`config.mk`:
```
export PLATFORM = asap7
export DESIGN_NAME = ram_arbiter
export DESIGN_NICKNAME = d
export VERILOG_FILES = /design/src/rtl/ram_arbiter.sv
export SDC_FILE = /design/constraint.sdc
export NUM_CORES = 1
export LEC_CHECK = 0
export BUFFER_PORTS_ARGS = -buffer_cell BUFx4_ASAP7_75t_R
export CAP_MARGIN = 10
export CORE_ASPECT_RATIO = 0.7
export CORE_MARGIN = 2
export CORE_UTILIZATION = 40
export CORNER = TC
export CTS_CLUSTER_SIZE = 8
export DETAILED_ROUTE_END_ITERATION = 10
export PLACE_DENSITY = 0.68
export SLEW_MARGIN = 20
export SYNTH_ARGS = -nofsm -noshare
export SYNTH_HDL_FRONTEND = slang
export SYNTH_SLANG_ARGS = --single-unit
```
`constraint.sdc`:
```
# times in ps, capacitances in fF
create_clock -name clock -period 210 [get_ports clock]
set_input_delay 31.5 -clock clock [delete_from_list [all_inputs] [get_ports clock]]
set_output_delay 31.5 -clock clock [all_outputs]
set_load 1 [all_outputs]
```
`src/rtl/ram_arbiter.sv`:
```
// Two-port (CPU / program loader) arbiter onto a single synchronous RAM port.
// Define RAM_ARB_ROUND_ROBIN_EN for round-robin; default is fixed CPU priority.
module ram_arbiter #(
  parameter int unsigned ADDR_W = 9,
  parameter int unsigned DATA_W = 32
) (
  input  logic              clock,
  input  logic              clear,

  input  logic              cpu_req,
  input  logic              cpu_we,
  input  logic [ADDR_W-1:0] cpu_addr,
  input  logic [DATA_W-1:0] cpu_wdata,
  output logic              cpu_grant,
  output logic              cpu_done,
  output logic [DATA_W-1:0] cpu_rdata,

  input  logic              ld_req,
  input  logic              ld_we,
  input  logic [ADDR_W-1:0] ld_addr,
  input  logic [DATA_W-1:0] ld_wdata,
  output logic              ld_grant,
  output logic              ld_done,
  output logic [DATA_W-1:0] ld_rdata,

  output logic              ram_read,
  output logic              ram_write,
  output logic [ADDR_W-1:0] ram_address,
  output logic [DATA_W-1:0] ram_data_in,
  input  logic [DATA_W-1:0] ram_data_out,

  output logic              busy
);

  typedef enum logic [1:0] {
    IDLE,
    ACCESS,
    COMPLETE
  } state_e;

  state_e            state_q, state_d;
  logic              win_ld_q, win_ld_d;
  logic              we_q, we_d;
  logic [ADDR_W-1:0] addr_q, addr_d;
  logic [DATA_W-1:0] wdata_q, wdata_d;
  logic [DATA_W-1:0] cpu_rdata_q, cpu_rdata_d;
  logic [DATA_W-1:0] ld_rdata_q, ld_rdata_d;
  logic              pick_ld;

`ifdef RAM_ARB_ROUND_ROBIN_EN
  logic last_ld_q, last_ld_d;

  // Loader wins a tie only when the CPU was served last.
  assign pick_ld = ld_req & (~cpu_req | ~last_ld_q);

  always_comb begin
    last_ld_d = last_ld_q;
    if (state_q == COMPLETE) last_ld_d = win_ld_q;
  end

  always_ff @(posedge clock) begin
    if (clear) last_ld_q <= 1'b1;
    else       last_ld_q <= last_ld_d;
  end
`else
  assign pick_ld = ld_req & ~cpu_req;
`endif

  always_ff @(posedge clock) begin
    if (clear) begin
      state_q     <= IDLE;
      win_ld_q    <= 1'b0;
      we_q        <= 1'b0;
      addr_q      <= '0;
      wdata_q     <= '0;
      cpu_rdata_q <= '0;
      ld_rdata_q  <= '0;
    end else begin
      state_q     <= state_d;
      win_ld_q    <= win_ld_d;
      we_q        <= we_d;
      addr_q      <= addr_d;
      wdata_q     <= wdata_d;
      cpu_rdata_q <= cpu_rdata_d;
      ld_rdata_q  <= ld_rdata_d;
    end
  end

  always_comb begin
    state_d     = state_q;
    win_ld_d    = win_ld_q;
    we_d        = we_q;
    addr_d      = addr_q;
    wdata_d     = wdata_q;
    cpu_rdata_d = cpu_rdata_q;
    ld_rdata_d  = ld_rdata_q;
    ram_read    = 1'b0;
    ram_write   = 1'b0;
    ram_data_in = '0;
    cpu_done    = 1'b0;
    ld_done     = 1'b0;
    cpu_rdata   = cpu_rdata_q;
    ld_rdata    = ld_rdata_q;

    case (state_q)
      IDLE: begin
        if (cpu_req | ld_req) begin
          state_d  = ACCESS;
          win_ld_d = pick_ld;
          we_d     = pick_ld ? ld_we    : cpu_we;
          addr_d   = pick_ld ? ld_addr  : cpu_addr;
          wdata_d  = pick_ld ? ld_wdata : cpu_wdata;
        end
      end
      ACCESS: begin
        ram_read    = ~we_q;
        ram_write   = we_q;
        ram_data_in = wdata_q;
        state_d     = COMPLETE;
      end
      COMPLETE: begin
        state_d  = IDLE;
        cpu_done = ~win_ld_q;
        ld_done  = win_ld_q;
        // RAM data arrives this cycle; forward it so rdata is valid alongside done.
        if (!we_q) begin
          if (win_ld_q) begin
            ld_rdata_d = ram_data_out;
            ld_rdata   = ram_data_out;
          end else begin
            cpu_rdata_d = ram_data_out;
            cpu_rdata   = ram_data_out;
          end
        end
      end
      default: state_d = IDLE;
    endcase
  end

  assign busy        = (state_q != IDLE);
  assign cpu_grant   = busy & ~win_ld_q;
  assign ld_grant    = busy & win_ld_q;
  assign ram_address = addr_q;

endmodule
```
==> results of run 1 <==
==> cells in the final DEF, fill, tap and decap left out, types with 2 or more instances in the layout <==
cell | Yosys | routed
INVx5 | 0 | 2
OR5x1 | 32 | 32
OA211x2 | 34 | 35
AND5x1 | 32 | 32
AND2x4 | 0 | 3
BUFx3 | 11 | 47
AOI21x1 | 32 | 32
DFFHQNx2 | 0 | 2
INVx2 | 2 | 4
AND3x1 | 79 | 79
BUFx4f | 1 | 31
OA31x2 | 42 | 42
BUFx4 | 0 | 181
INVx1 | 110 | 107
AOI211x1 | 32 | 32
BUFx2 | 62 | 56
DFFHQNx1 | 109 | 107
BUFx10 | 0 | 3
INVx6 | 0 | 2
OA21x2 | 116 | 116
BUFx12f | 0 | 15
BUFx6f | 15 | 64
==> synthesized netlist by cell type, drive strengths merged <==
cell type	number	area share (%)
OAI21	1	0.12
AO21	1	0.093
AOI211	32	6.0
AND4	1	0.11
NAND2	1	0.16
AOI21	32	4.0
INV	112	5.2
AND2	3	0.28
DFFHQN	109	34
AND5	32	4.0
OR5	32	4.0
OA31	42	9.8
OA211	34	4.2
BUF	89	8.3
OR4	1	0.11
AND3	79	7.4
OA21	116	13
==> per-layer routing <==
| layer | up-vias | share of wire [%] |
|---|---|---|
| M1 | 3218 | - |
| M2 | 4598 | 39 |
| M3 | 645 | 41 |
| M4 | 185 | 11 |
| M5 | 0 | 8.9 |
| M6 | 0 | 0 |
| M7 | - | 0 |
==> flip-flops by register name (all words and copies together) (netlist names) <==
| signal | flops |
|---|---|
| ram_address | 9 |
| we_q | 1 |
| state_q | 2 |
| win_ld_q | 1 |
| cpu_rdata_q | 32 |
| ld_rdata_q | 32 |
| wdata_q | 32 |
==> worst max-delay path: cells and delay by family, from the launching register on <==
family,cells,cell delay (ps)
flops,1,81
buf+inv,3,71
simple gates,1,59
compound gates,1,17
==> stage by stage <==
| step | hold slack, ps | utilization (%) | power, mW | TNS, ps | area, um2 |
|---|---|---|---|---|---|
| after CTS | 0.00721 | 56.3 | 1.55 | -13744 | 128 |
| after global placement | 60.7 | 52.9 | 1.18 | -4654 | 120 |
| after global routing | -0.0340 | 59.3 | 1.63 | -17005 | 134 |
| after detailed placement | 60.8 | 52.9 | 1.18 | -4687 | 120 |
| after floorplan | 51.4 | - | 1.01 | -891 | 94.9 |
| final | 4.95 | 59.3 | 1.59 | -15369 | 134 |
==> logic make-up (layout without fill, tap and decap cells) <==
kind of cell | count (synthesis) | after routing
AO/OA/AOI/OAI | 258 | 259
buffers and inverters | 201 | 515
AND/OR/NAND/NOR | 149 | 149
flip-flops | 109 | 109
==> timing repair <==
action                                 4_1_cts  5_1_grt
hold buffers                                 2       52
cloned                                      15        4
endpoints found under the hold margin        2       32
setup endpoints to repair                  203      211
pin swaps                                    9       55
resized for setup                          124       65
setup buffers                               11       10
==> power by group <==
group / internal, mW / switching, mW
combinational: 0.324 / 0.234
clock: 0.114 / 0.225
sequential: 0.669 / 0.0186
==> how the worst max path moves through the flow <==
stage / from / end / slack, ps / cells after the start
global route: state_q[0] / ld_rdata[28] / -132 / 5
global placement: state_q[0] / ld_rdata[8] / -40 / 5
finish: state_q[1] / cpu_rdata[30] / -119 / 5
CTS: state_q[1] / ld_rdata[28] / -119 / 4
detailed placement: state_q[0] / ld_rdata[14] / -40 / 5
floorplan: we_q / cpu_rdata[0] / -16 / 5
==> layout make-up <==
cell class,count,area [um2],area share [%]
Tap cell,92,2.68,2.00
Sequential cell,109,31.8,23.7
Clock inverter,5,0.729,0.543
Timing Repair Buffer,388,43.2,32.1
Inverter,112,5.02,3.73
Clock buffer,10,1.12,0.836
Multi-Input combinational cell,408,49.8,37.1
==> flow_metrics.py, run 1 <==
metrics = {
    "die": {
        "start_util_pct": 41.5,
        "dieArea_um2": 376,
        "die_h_um": 16.8,
        "num_rows": 46,
        "fp.dieW_um": 22.3,
        "io_pins": 232,
        "core_area_um2": 227,
    },
    "final_layout": {
        "layout-drive-gt1-share_pct": 59.1,
        "n_fill_cell": 1157,
        "area_delta_synth_final_pct": 42.9,
        "fin_nets": 1148,
        "instances_no_fill": 1124,
        "diodes": 0,
    },
    "critical_path": {
        "crit_path_end_kind": "primary output",
        "critPathMaxStageDelay_ps": 81,
        "reg2reg_depth": 9,
        "reg2reg_to": "wdata_q[20]",
        "r2r_slack_ps": -80,
        "r2r-start": "state_q[1]",
        "crit_chain": "OR4x2 > BUFx6f > BUFx6f > AOI21x1 > BUFx4f",
        "crit_slowest_cell": "DFFHQNx2",
        "start_kind": "register",
        "crit_type": "register to primary output",
        "path_max_fanout": 14,
        "arrival_ps": 298,
        "worstPathRequired_ps": 179,
        "crit_top_cell": "BUFx6f",
    },
    "logic_synthesis": {
        "synthDistinctLibCells": 21,
        "synth_area_per_cell_um2": 0.131,
        "synth_fp_nets": 837,
        "synth_compound_area_share_pct": 36.7,
        "ys_ff_latch": 109,
        "synthXorXnorAreaFrac_pct": 0,
        "syn-instance-count": 717,
        "synth_comb_area_leader": "compound AO/OA/AOI/OAI gates",
        "yosysWarnings": 1,
        "synthSimpleGateAreaFrac_pct": 15.9,
        "seq_area_frac_synth_pct": 33.8,
        "synthesis.area_um2": 94.0,
        "synth_fa_ha_area_share_pct": 0,
    },
    "routing": {
        "ant_nets": 0,
        "wirelength_m2_mm": 1.23,
        "drc_errors": 0,
        "wl_m4_um": 347,
        "vias_per_cell": 7.69,
        "first_iter_violations": 150,
        "drtPass1Iterations": 4,
        "wirelength_mm": 3.15,
        "drt-wirelength-per-cell_um": 2.80,
        "vias": 8646,
        "route.m3.wl_mm": 1.28,
    },
    "clock_network": {
        "clockBufferDepth": 2,
        "cts_tree": "done",
        "htree_num_levels": 3,
        "path_clk_slew_ps": 33,
        "cts_buffers": 9,
        "clkLatencyLatePin_ps": 68,
        "root_buffer": "BUFx4",
        "cts_sinks": 109,
    },
    "global_routing": {
        "grt.m3_usage_pct": 15.1,
        "m2_usage_pct": 21.3,
        "grt_start_max_net_pins": 44,
        "globalRouteOverflowTotal": 0,
        "grt_util_m4_pct": 4.11,
        "grt_most_used_layer": "M2",
        "grt_pass1_wl_mm": 4.38,
        "grtUsageTotal_pct": 9.28,
        "grt_pass1_vias": 7324,
    },
    "power_and_ir_drop": {
        "peakVddDrop_uv": 4690,
        "p_leak_nw": 149,
        "p_per_area_nw_per_um2": 11800,
    },
    "status": {
        "violations": "negative setup slack",
        "status": "finished with violations",
    },
    "timing": {
        "fin_ws_ps": -119,
        "tightest_slew_ps": 123,
        "fin_skew_ps": 4.31,
        "setup_violations": 211,
        "max_slew_margin_pct": 61.5,
        "finalHoldViolations": 0,
        "rsz0062_at_grt": "yes",
        "finalCritPeriodShare_pct": 157,
        "fmax_mhz": 3040,
        "post-route-min-period_ps": 329,
        "final_max_slew_viol_count": 0,
    },
    "hold_path": {
        "hold_path_class": "primary input to register",
        "hold_path_startpoint": "ld_wdata[22]",
        "hold-path-endpoint": "wdata_q[22]",
        "whs_path_depth": 3,
    },
    "placed_design": {
        "pre_cts_ws_ps": -40.5,
        "port_buffers": 231,
        "hpwl_mm": 2.20,
        "gp_congestion": 0.608,
        "dp.cells": 1019,
    },
    "job": {
        "cap_viol_max_count": 0,
    },
}
No activity file was read; power rests on OpenSTA's default activity.
==> inputs of run 2 (changes only) <==
- REMOVE_ABC_BUFFERS: unset -> 1
==> run 2 against run 1 <==
Effect of this change:
- the run still ends with negative setup slack unresolved
- fmax is 0.78% lower
- die area is the same
- hold slack better by 1.2 ps
- final cell count decreased by 0.89%
- via count fell by 3.7%
- first-iteration DRC count rose by 27%
- clock skew rose by 2.4 ps
==> flow_metrics.py, run 2 (synthesis gave the netlist of run 1 again) <==
metrics = {
    "status": {
        "status": "finished with violations",
        "violations": "negative setup slack",
    },
    "placed_design": {
        "hpwl_mm": 2.01,
        "dp.cells": 1023,
        "port_buffers": 231,
        "gp_congestion": 0.560,
        "postPlaceCellArea_um2": 120,
    },
    "power_and_ir_drop": {
        "p_sw_uw": 450,
        "intPower_mw": 1.17,
        "p_leak_nw": 141,
        "seq_power_share_pct": 42.4,
        "p_comb_share_pct": 31.2,
        "p_sw_share_pct": 27.8,
        "p_per_area_nw_per_um2": 12400,
        "peakVddDrop_uv": 4760,
        "p_clk_share_pct": 26.4,
    },
    "critical_path": {
        "crit_chain": "INVx2 > BUFx10 > OR5x1 > OA21x2 > BUFx4",
        "cp-endpoint": "ld_rdata[28]",
        "worstPathRequired_ps": 179,
        "critPathMaxStageDelay_ps": 69,
        "path_max_fanout": 40,
        "crit_path_end_kind": "primary output",
        "reg2reg_depth": 5,
        "start_kind": "register",
        "crit_type": "register to primary output",
        "cp-startpoint": "state_q[0]",
        "r2r-start": "state_q[1]",
        "crit_slowest_cell": "DFFHQNx1",
        "reg2reg_to": "wdata_q[4]",
        "arrival_ps": 300,
        "r2r_slack_ps": -56,
    },
    "routing": {
        "drt-wirelength-per-cell_um": 2.57,
        "drc_errors": 0,
        "wirelength_mm": 2.86,
        "vias": 8327,
        "route.m3.wl_mm": 1.26,
        "vias_per_cell": 7.47,
        "wl_m4_um": 364,
        "ant_nets": 0,
        "drtPass1Iterations": 4,
        "first_iter_violations": 191,
        "wirelength_m2_mm": 1.07,
    },
    "timing": {
        "final_max_slew_viol_count": 0,
        "max_slew_margin_pct": 60.1,
        "setup_tns_ps": -14692,
        "fin_ws_ps": -122,
        "tightest_slew_ps": 128,
        "rsz0062_at_grt": "yes",
        "finalCritPeriodShare_pct": 158,
        "setup_violations": 210,
        "post-route-min-period_ps": 332,
        "fin_skew_ps": 6.71,
        "finalHoldViolations": 0,
        "fmax_mhz": 3010,
    },
    "clock_network": {
        "cts_sinks": 109,
        "path_clk_slew_ps": 35,
        "htree_num_levels": 3,
        "root_buffer": "BUFx4",
        "clockBufferDepth": 2,
        "cts_tree": "done",
        "clkLatencyLatePin_ps": 71,
        "cts_buffers": 9,
    },
    "final_layout": {
        "n_fill_cell": 1157,
        "top_regs": "cpu_rdata_q: 32 flops, ld_rdata_q: 32 flops, wdata_q: 32 flops",
        "most-common-layout-cells": "BUFx4, OA21x2, INVx1, DFFHQNx1, AND3x1",
        "instances_no_fill": 1114,
        "seqCellArea_um2": 31.8,
        "diodes": 0,
        "multi_input_area_um2": 49.7,
        "final_common_cell": "BUFx4",
        "area_delta_synth_final_pct": 39.3,
        "final_util_pct": 57.8,
        "fin_nets": 1137,
        "layout-drive-gt1-share_pct": 58.6,
        "final_area_um2": 131,
    },
    "global_routing": {
        "grtUsageTotal_pct": 8.63,
        "grt_start_max_net_pins": 44,
        "grt_pass1_vias": 7235,
        "grt_pass1_wl_mm": 4.16,
        "globalRouteOverflowTotal": 0,
    },
    "job": {
        "cap_viol_max_count": 0,
    },
    "die": {
        "fp.dieW_um": 22.3,
        "die_h_um": 16.8,
        "num_rows": 46,
        "io_pins": 232,
        "start_util_pct": 41.5,
        "dieArea_um2": 376,
        "core_area_um2": 227,
    },
    "hold_path": {
        "hold_path_class": "primary input to register",
        "whs_path_depth": 3,
    },
}
## run 2: changes by cell type in the layout (fill, tap and decap cells not counted), sizes merged
cell	previous run	this run
OA211	35	34
CKINVDC	1	0
BUF	398	392
INV	116	114
## run 2: metal layers
metal,up-vias,part of all wire (%),global-route usage (%)
M7,-,0,0
M6,0,0,0
M5,0,6.0,3.88
M4,153,13,5.01
M3,593,44,15.3
M2,4387,37,18.3
M1,3194,-,-
## run 2: power by group through the flow
stage	clock, mW	combinational [mW]	sequential, mW
final	0.429	0.506	0.688
after global routing	0.451	0.527	0.689
after CTS	0.438	0.480	0.688
after detailed placement	0	0.465	0.715
after global placement	0	0.465	0.714
after floorplan	0	0.232	0.730
## run 2: worst min path at each step
stage,startpoint,end,slack [ps]
final,ld_wdata[19],wdata_q[19],6
after global routing,ld_wdata[21],wdata_q[21],0.01
after CTS,cpu_addr[1],ram_address[1],0.02
after detailed placement,cpu_rdata_q[9],cpu_rdata_q[9],61
after global placement,cpu_rdata_q[7],cpu_rdata_q[7],61
after floorplan,clear,cpu_rdata_q[0],27
## run 2: critical path, delay by kind of cell, from the launching register on
kind	cells	cell delay, ps
buffers and inverters	3	72
AO/OA/AOI/OAI	1	21
AND/OR/NAND/NOR	1	56
flip-flops	1	69
## run 2: area by class of cell
type | count | share of cell area, %
sequential | 109 | 24.3
timing repair buffer | 378 | 30.0
multi-input combinational | 407 | 38.0
tap | 92 | 2.05
inverter | 112 | 3.78
clock buffer | 14 | 1.70
clock inverter | 2 | 0.134
## run 2: what timing repair did
action	CTS	global route
endpoints found under the hold margin	11	40
gates resized for setup	60	17
gates cloned	2	3
setup buffers	2	3
hold buffers	11	54
pin swaps	4	18
setup endpoints to repair	209	211
## run 2: stage by stage
step           hold WS (ps)  total power, mW  setup slack (ps)
2_1_floorplan          27.2            0.962              -400
3_3_place_gp           60.7             1.18             -40.2
3_5_place_dp           60.7             1.18             -42.2
4_1_cts              0.0236             1.61              -120
5_1_grt              0.0141             1.67              -134
6_report               6.11             1.62              -122
==> inputs of run 3 (changes only) <==
- CORE_MARGIN: 2 -> unset
==> run 3 against run 2 <==
Effect of this change:
- the flow still finishes with violations (negative setup slack)
- sequential power barely moved
- register-to-register slack got worse by 29 ps
- global-route usage grew 2.1 points
- via count rose by 3.0%
- sequential cell count is the same
- hold slack lost 1.4 ps
- routed wire length increased by 0.98%
- fmax is essentially flat
- core utilization increased by 2.1 points
- clock power shrank 3%
- non-clock buffer count rose by 26
- count of clock-buffer cells in the layout decreased by 2
- critical path type unchanged
- critical endpoint is now ld_rdata[15]
==> flow_metrics.py, run 3 (synthesis gave the netlist of run 1 again) <==
metrics = {
    "global_routing": {
        "grt_start_max_net_pins": 68,
        "globalRouteOverflowTotal": 0,
        "grtUsageTotal_pct": 10.7,
        "grt_util_m4_pct": 4.18,
        "grt_pass1_wl_mm": 4.12,
        "grt_most_used_layer": "M2",
        "m2_usage_pct": 25.9,
        "grt_pass1_vias": 7597,
        "grt.m3_usage_pct": 19.1,
    },
    "routing": {
        "vias_per_cell": 7.50,
        "wirelength_mm": 2.89,
        "drtPass1Iterations": 4,
        "first_iter_violations": 155,
        "drc_errors": 0,
        "ant_nets": 0,
        "vias": 8575,
        "drt-wirelength-per-cell_um": 2.53,
    },
    "timing": {
        "rsz0062_at_grt": "yes",
        "finalCritPeriodShare_pct": 158,
        "final_max_slew_viol_count": 0,
        "fmax_mhz": 3020,
        "max_slew_margin_pct": 60.3,
        "post-route-min-period_ps": 332,
        "fin_ws_ps": -122,
        "finalHoldViolations": 0,
        "setup_violations": 211,
        "tightest_slew_ps": 127,
        "fin_skew_ps": 4.50,
    },
    "placed_design": {
        "hpwl_mm": 1.85,
        "port_buffers": 231,
        "gp_congestion": 0.571,
        "pre_cts_ws_ps": -38.9,
    },
    "die": {
        "start_util_pct": 40.6,
        "die_h_um": 14.8,
        "core_area_um2": 232,
        "num_rows": 47,
        "fp.dieW_um": 20.3,
        "io_pins": 232,
        "dieArea_um2": 301,
    },
    "critical_path": {
        "crit_slowest_cell": "DFFHQNx2",
        "crit_type": "register to primary output",
        "worstPathRequired_ps": 179,
        "crit_top_cell": "BUFx6f",
        "r2r_slack_ps": -84,
        "start_kind": "register",
        "critPathMaxStageDelay_ps": 78,
        "crit_path_end_kind": "primary output",
        "crit_chain": "INVx2 > AND4x2 > BUFx6f > BUFx12f > OA21x2 > BUFx6f",
        "arrival_ps": 300,
        "path_max_fanout": 4,
    },
    "clock_network": {
        "root_buffer": "BUFx4",
        "clockBufferDepth": 2,
        "cts_buffers": 9,
        "cts_tree": "done",
        "path_clk_slew_ps": 33,
        "clkLatencyLatePin_ps": 68,
        "htree_num_levels": 3,
        "cts_sinks": 109,
    },
    "final_layout": {
        "final_common_cell": "BUFx4",
        "most-common-layout-cells": "BUFx4, OA21x2, INVx1, DFFHQNx1, AND3x1",
        "fin_nets": 1164,
        "diodes": 0,
        "layout-drive-gt1-share_pct": 59.9,
        "area_delta_synth_final_pct": 47.4,
        "top_regs": "cpu_rdata_q: 32 flops, ld_rdata_q: 32 flops, wdata_q: 32 flops",
    },
    "hold_path": {
        "hold_path_class": "primary input to register",
    },
    "power_and_ir_drop": {
        "peakVddDrop_uv": 4760,
        "p_total_mw": 1.67,
        "p_sw_uw": 480,
        "p_leak_nw": 160,
        "seq_power_share_pct": 41.2,
        "intPower_mw": 1.19,
        "p_clk_share_pct": 25.0,
        "p_per_area_nw_per_um2": 12000,
        "p_comb_share_pct": 33.7,
        "p_sw_share_pct": 28.8,
    },
    "status": {
        "violations": "negative setup slack",
        "status": "finished with violations",
    },
    "job": {
        "cap_viol_max_count": 0,
    },
}
-- run 3: layout make-up --
cell class	instances	area, um2
fillers	1173	93.1
flip-flops and latches	109	31.8
inverters	112	4.97
multi-input cells	408	50.0
clock buffers	12	1.91
clock inverters	4	0.583
well taps	94	2.74
repair buffers	404	46.6
-- run 3: routing by layer --
metal / up-vias / routed length [um]
M7: - / 0
M6: 0 / 0
M5: 2 / 137
M4: 161 / 321
M3: 654 / 1280
M2: 4507 / 1150
M1: 3251 / -
-- run 3: worst paths after layout --
check             startpoint  cells past startpoint         endpoint
max                 win_ld_q                      6     ld_rdata[15]
min            cpu_wdata[12]                      3      wdata_q[12]
max reg2reg             we_q                      8  cpu_rdata_q[13]
min reg2reg  cpu_rdata_q[20]                      1  cpu_rdata_q[20]
-- run 3: critical path: cells and delay by family (launching register included) --
family / cells / cell delay [ps]
AND/OR/NAND/NOR: 1 / 53
buffers and inverters: 4 / 77
AO/OA/AOI/OAI: 1 / 22
flip-flops: 1 / 78
-- run 3: timing repair --
action,in CTS,in global routing
resized for setup,132,110
setup buffers,15,12
hold buffers,2,49
setup endpoints to repair,210,211
hold endpoints to repair,2,32
gates cloned,12,8
pin swaps,37,28
-- run 3: stage by stage --
step                std cells  TNS [ps]  util, %  area [um2]  hold slack [ps]
floorplan                 628    -64899        -        86.2             27.2
global placement         1032     -4423     52.2         121             60.8
detailed placement       1032     -4630     52.2         121             60.8
CTS                      1077    -14733     56.1         130           0.0300
global route             1143    -18634     59.8         139           0.0749
finish                   1143    -16992     59.8         139             4.72
-- run 3: power by group through the flow --
stage                     Combinational, mW  Sequential [mW]  Clock, mW
after CTS                             0.520            0.688      0.424
after floorplan                       0.232            0.730          0
after global routing                  0.585            0.690      0.439
after detailed placement              0.468            0.715          0
final                                 0.563            0.688      0.418
after global placement                0.467            0.715          0
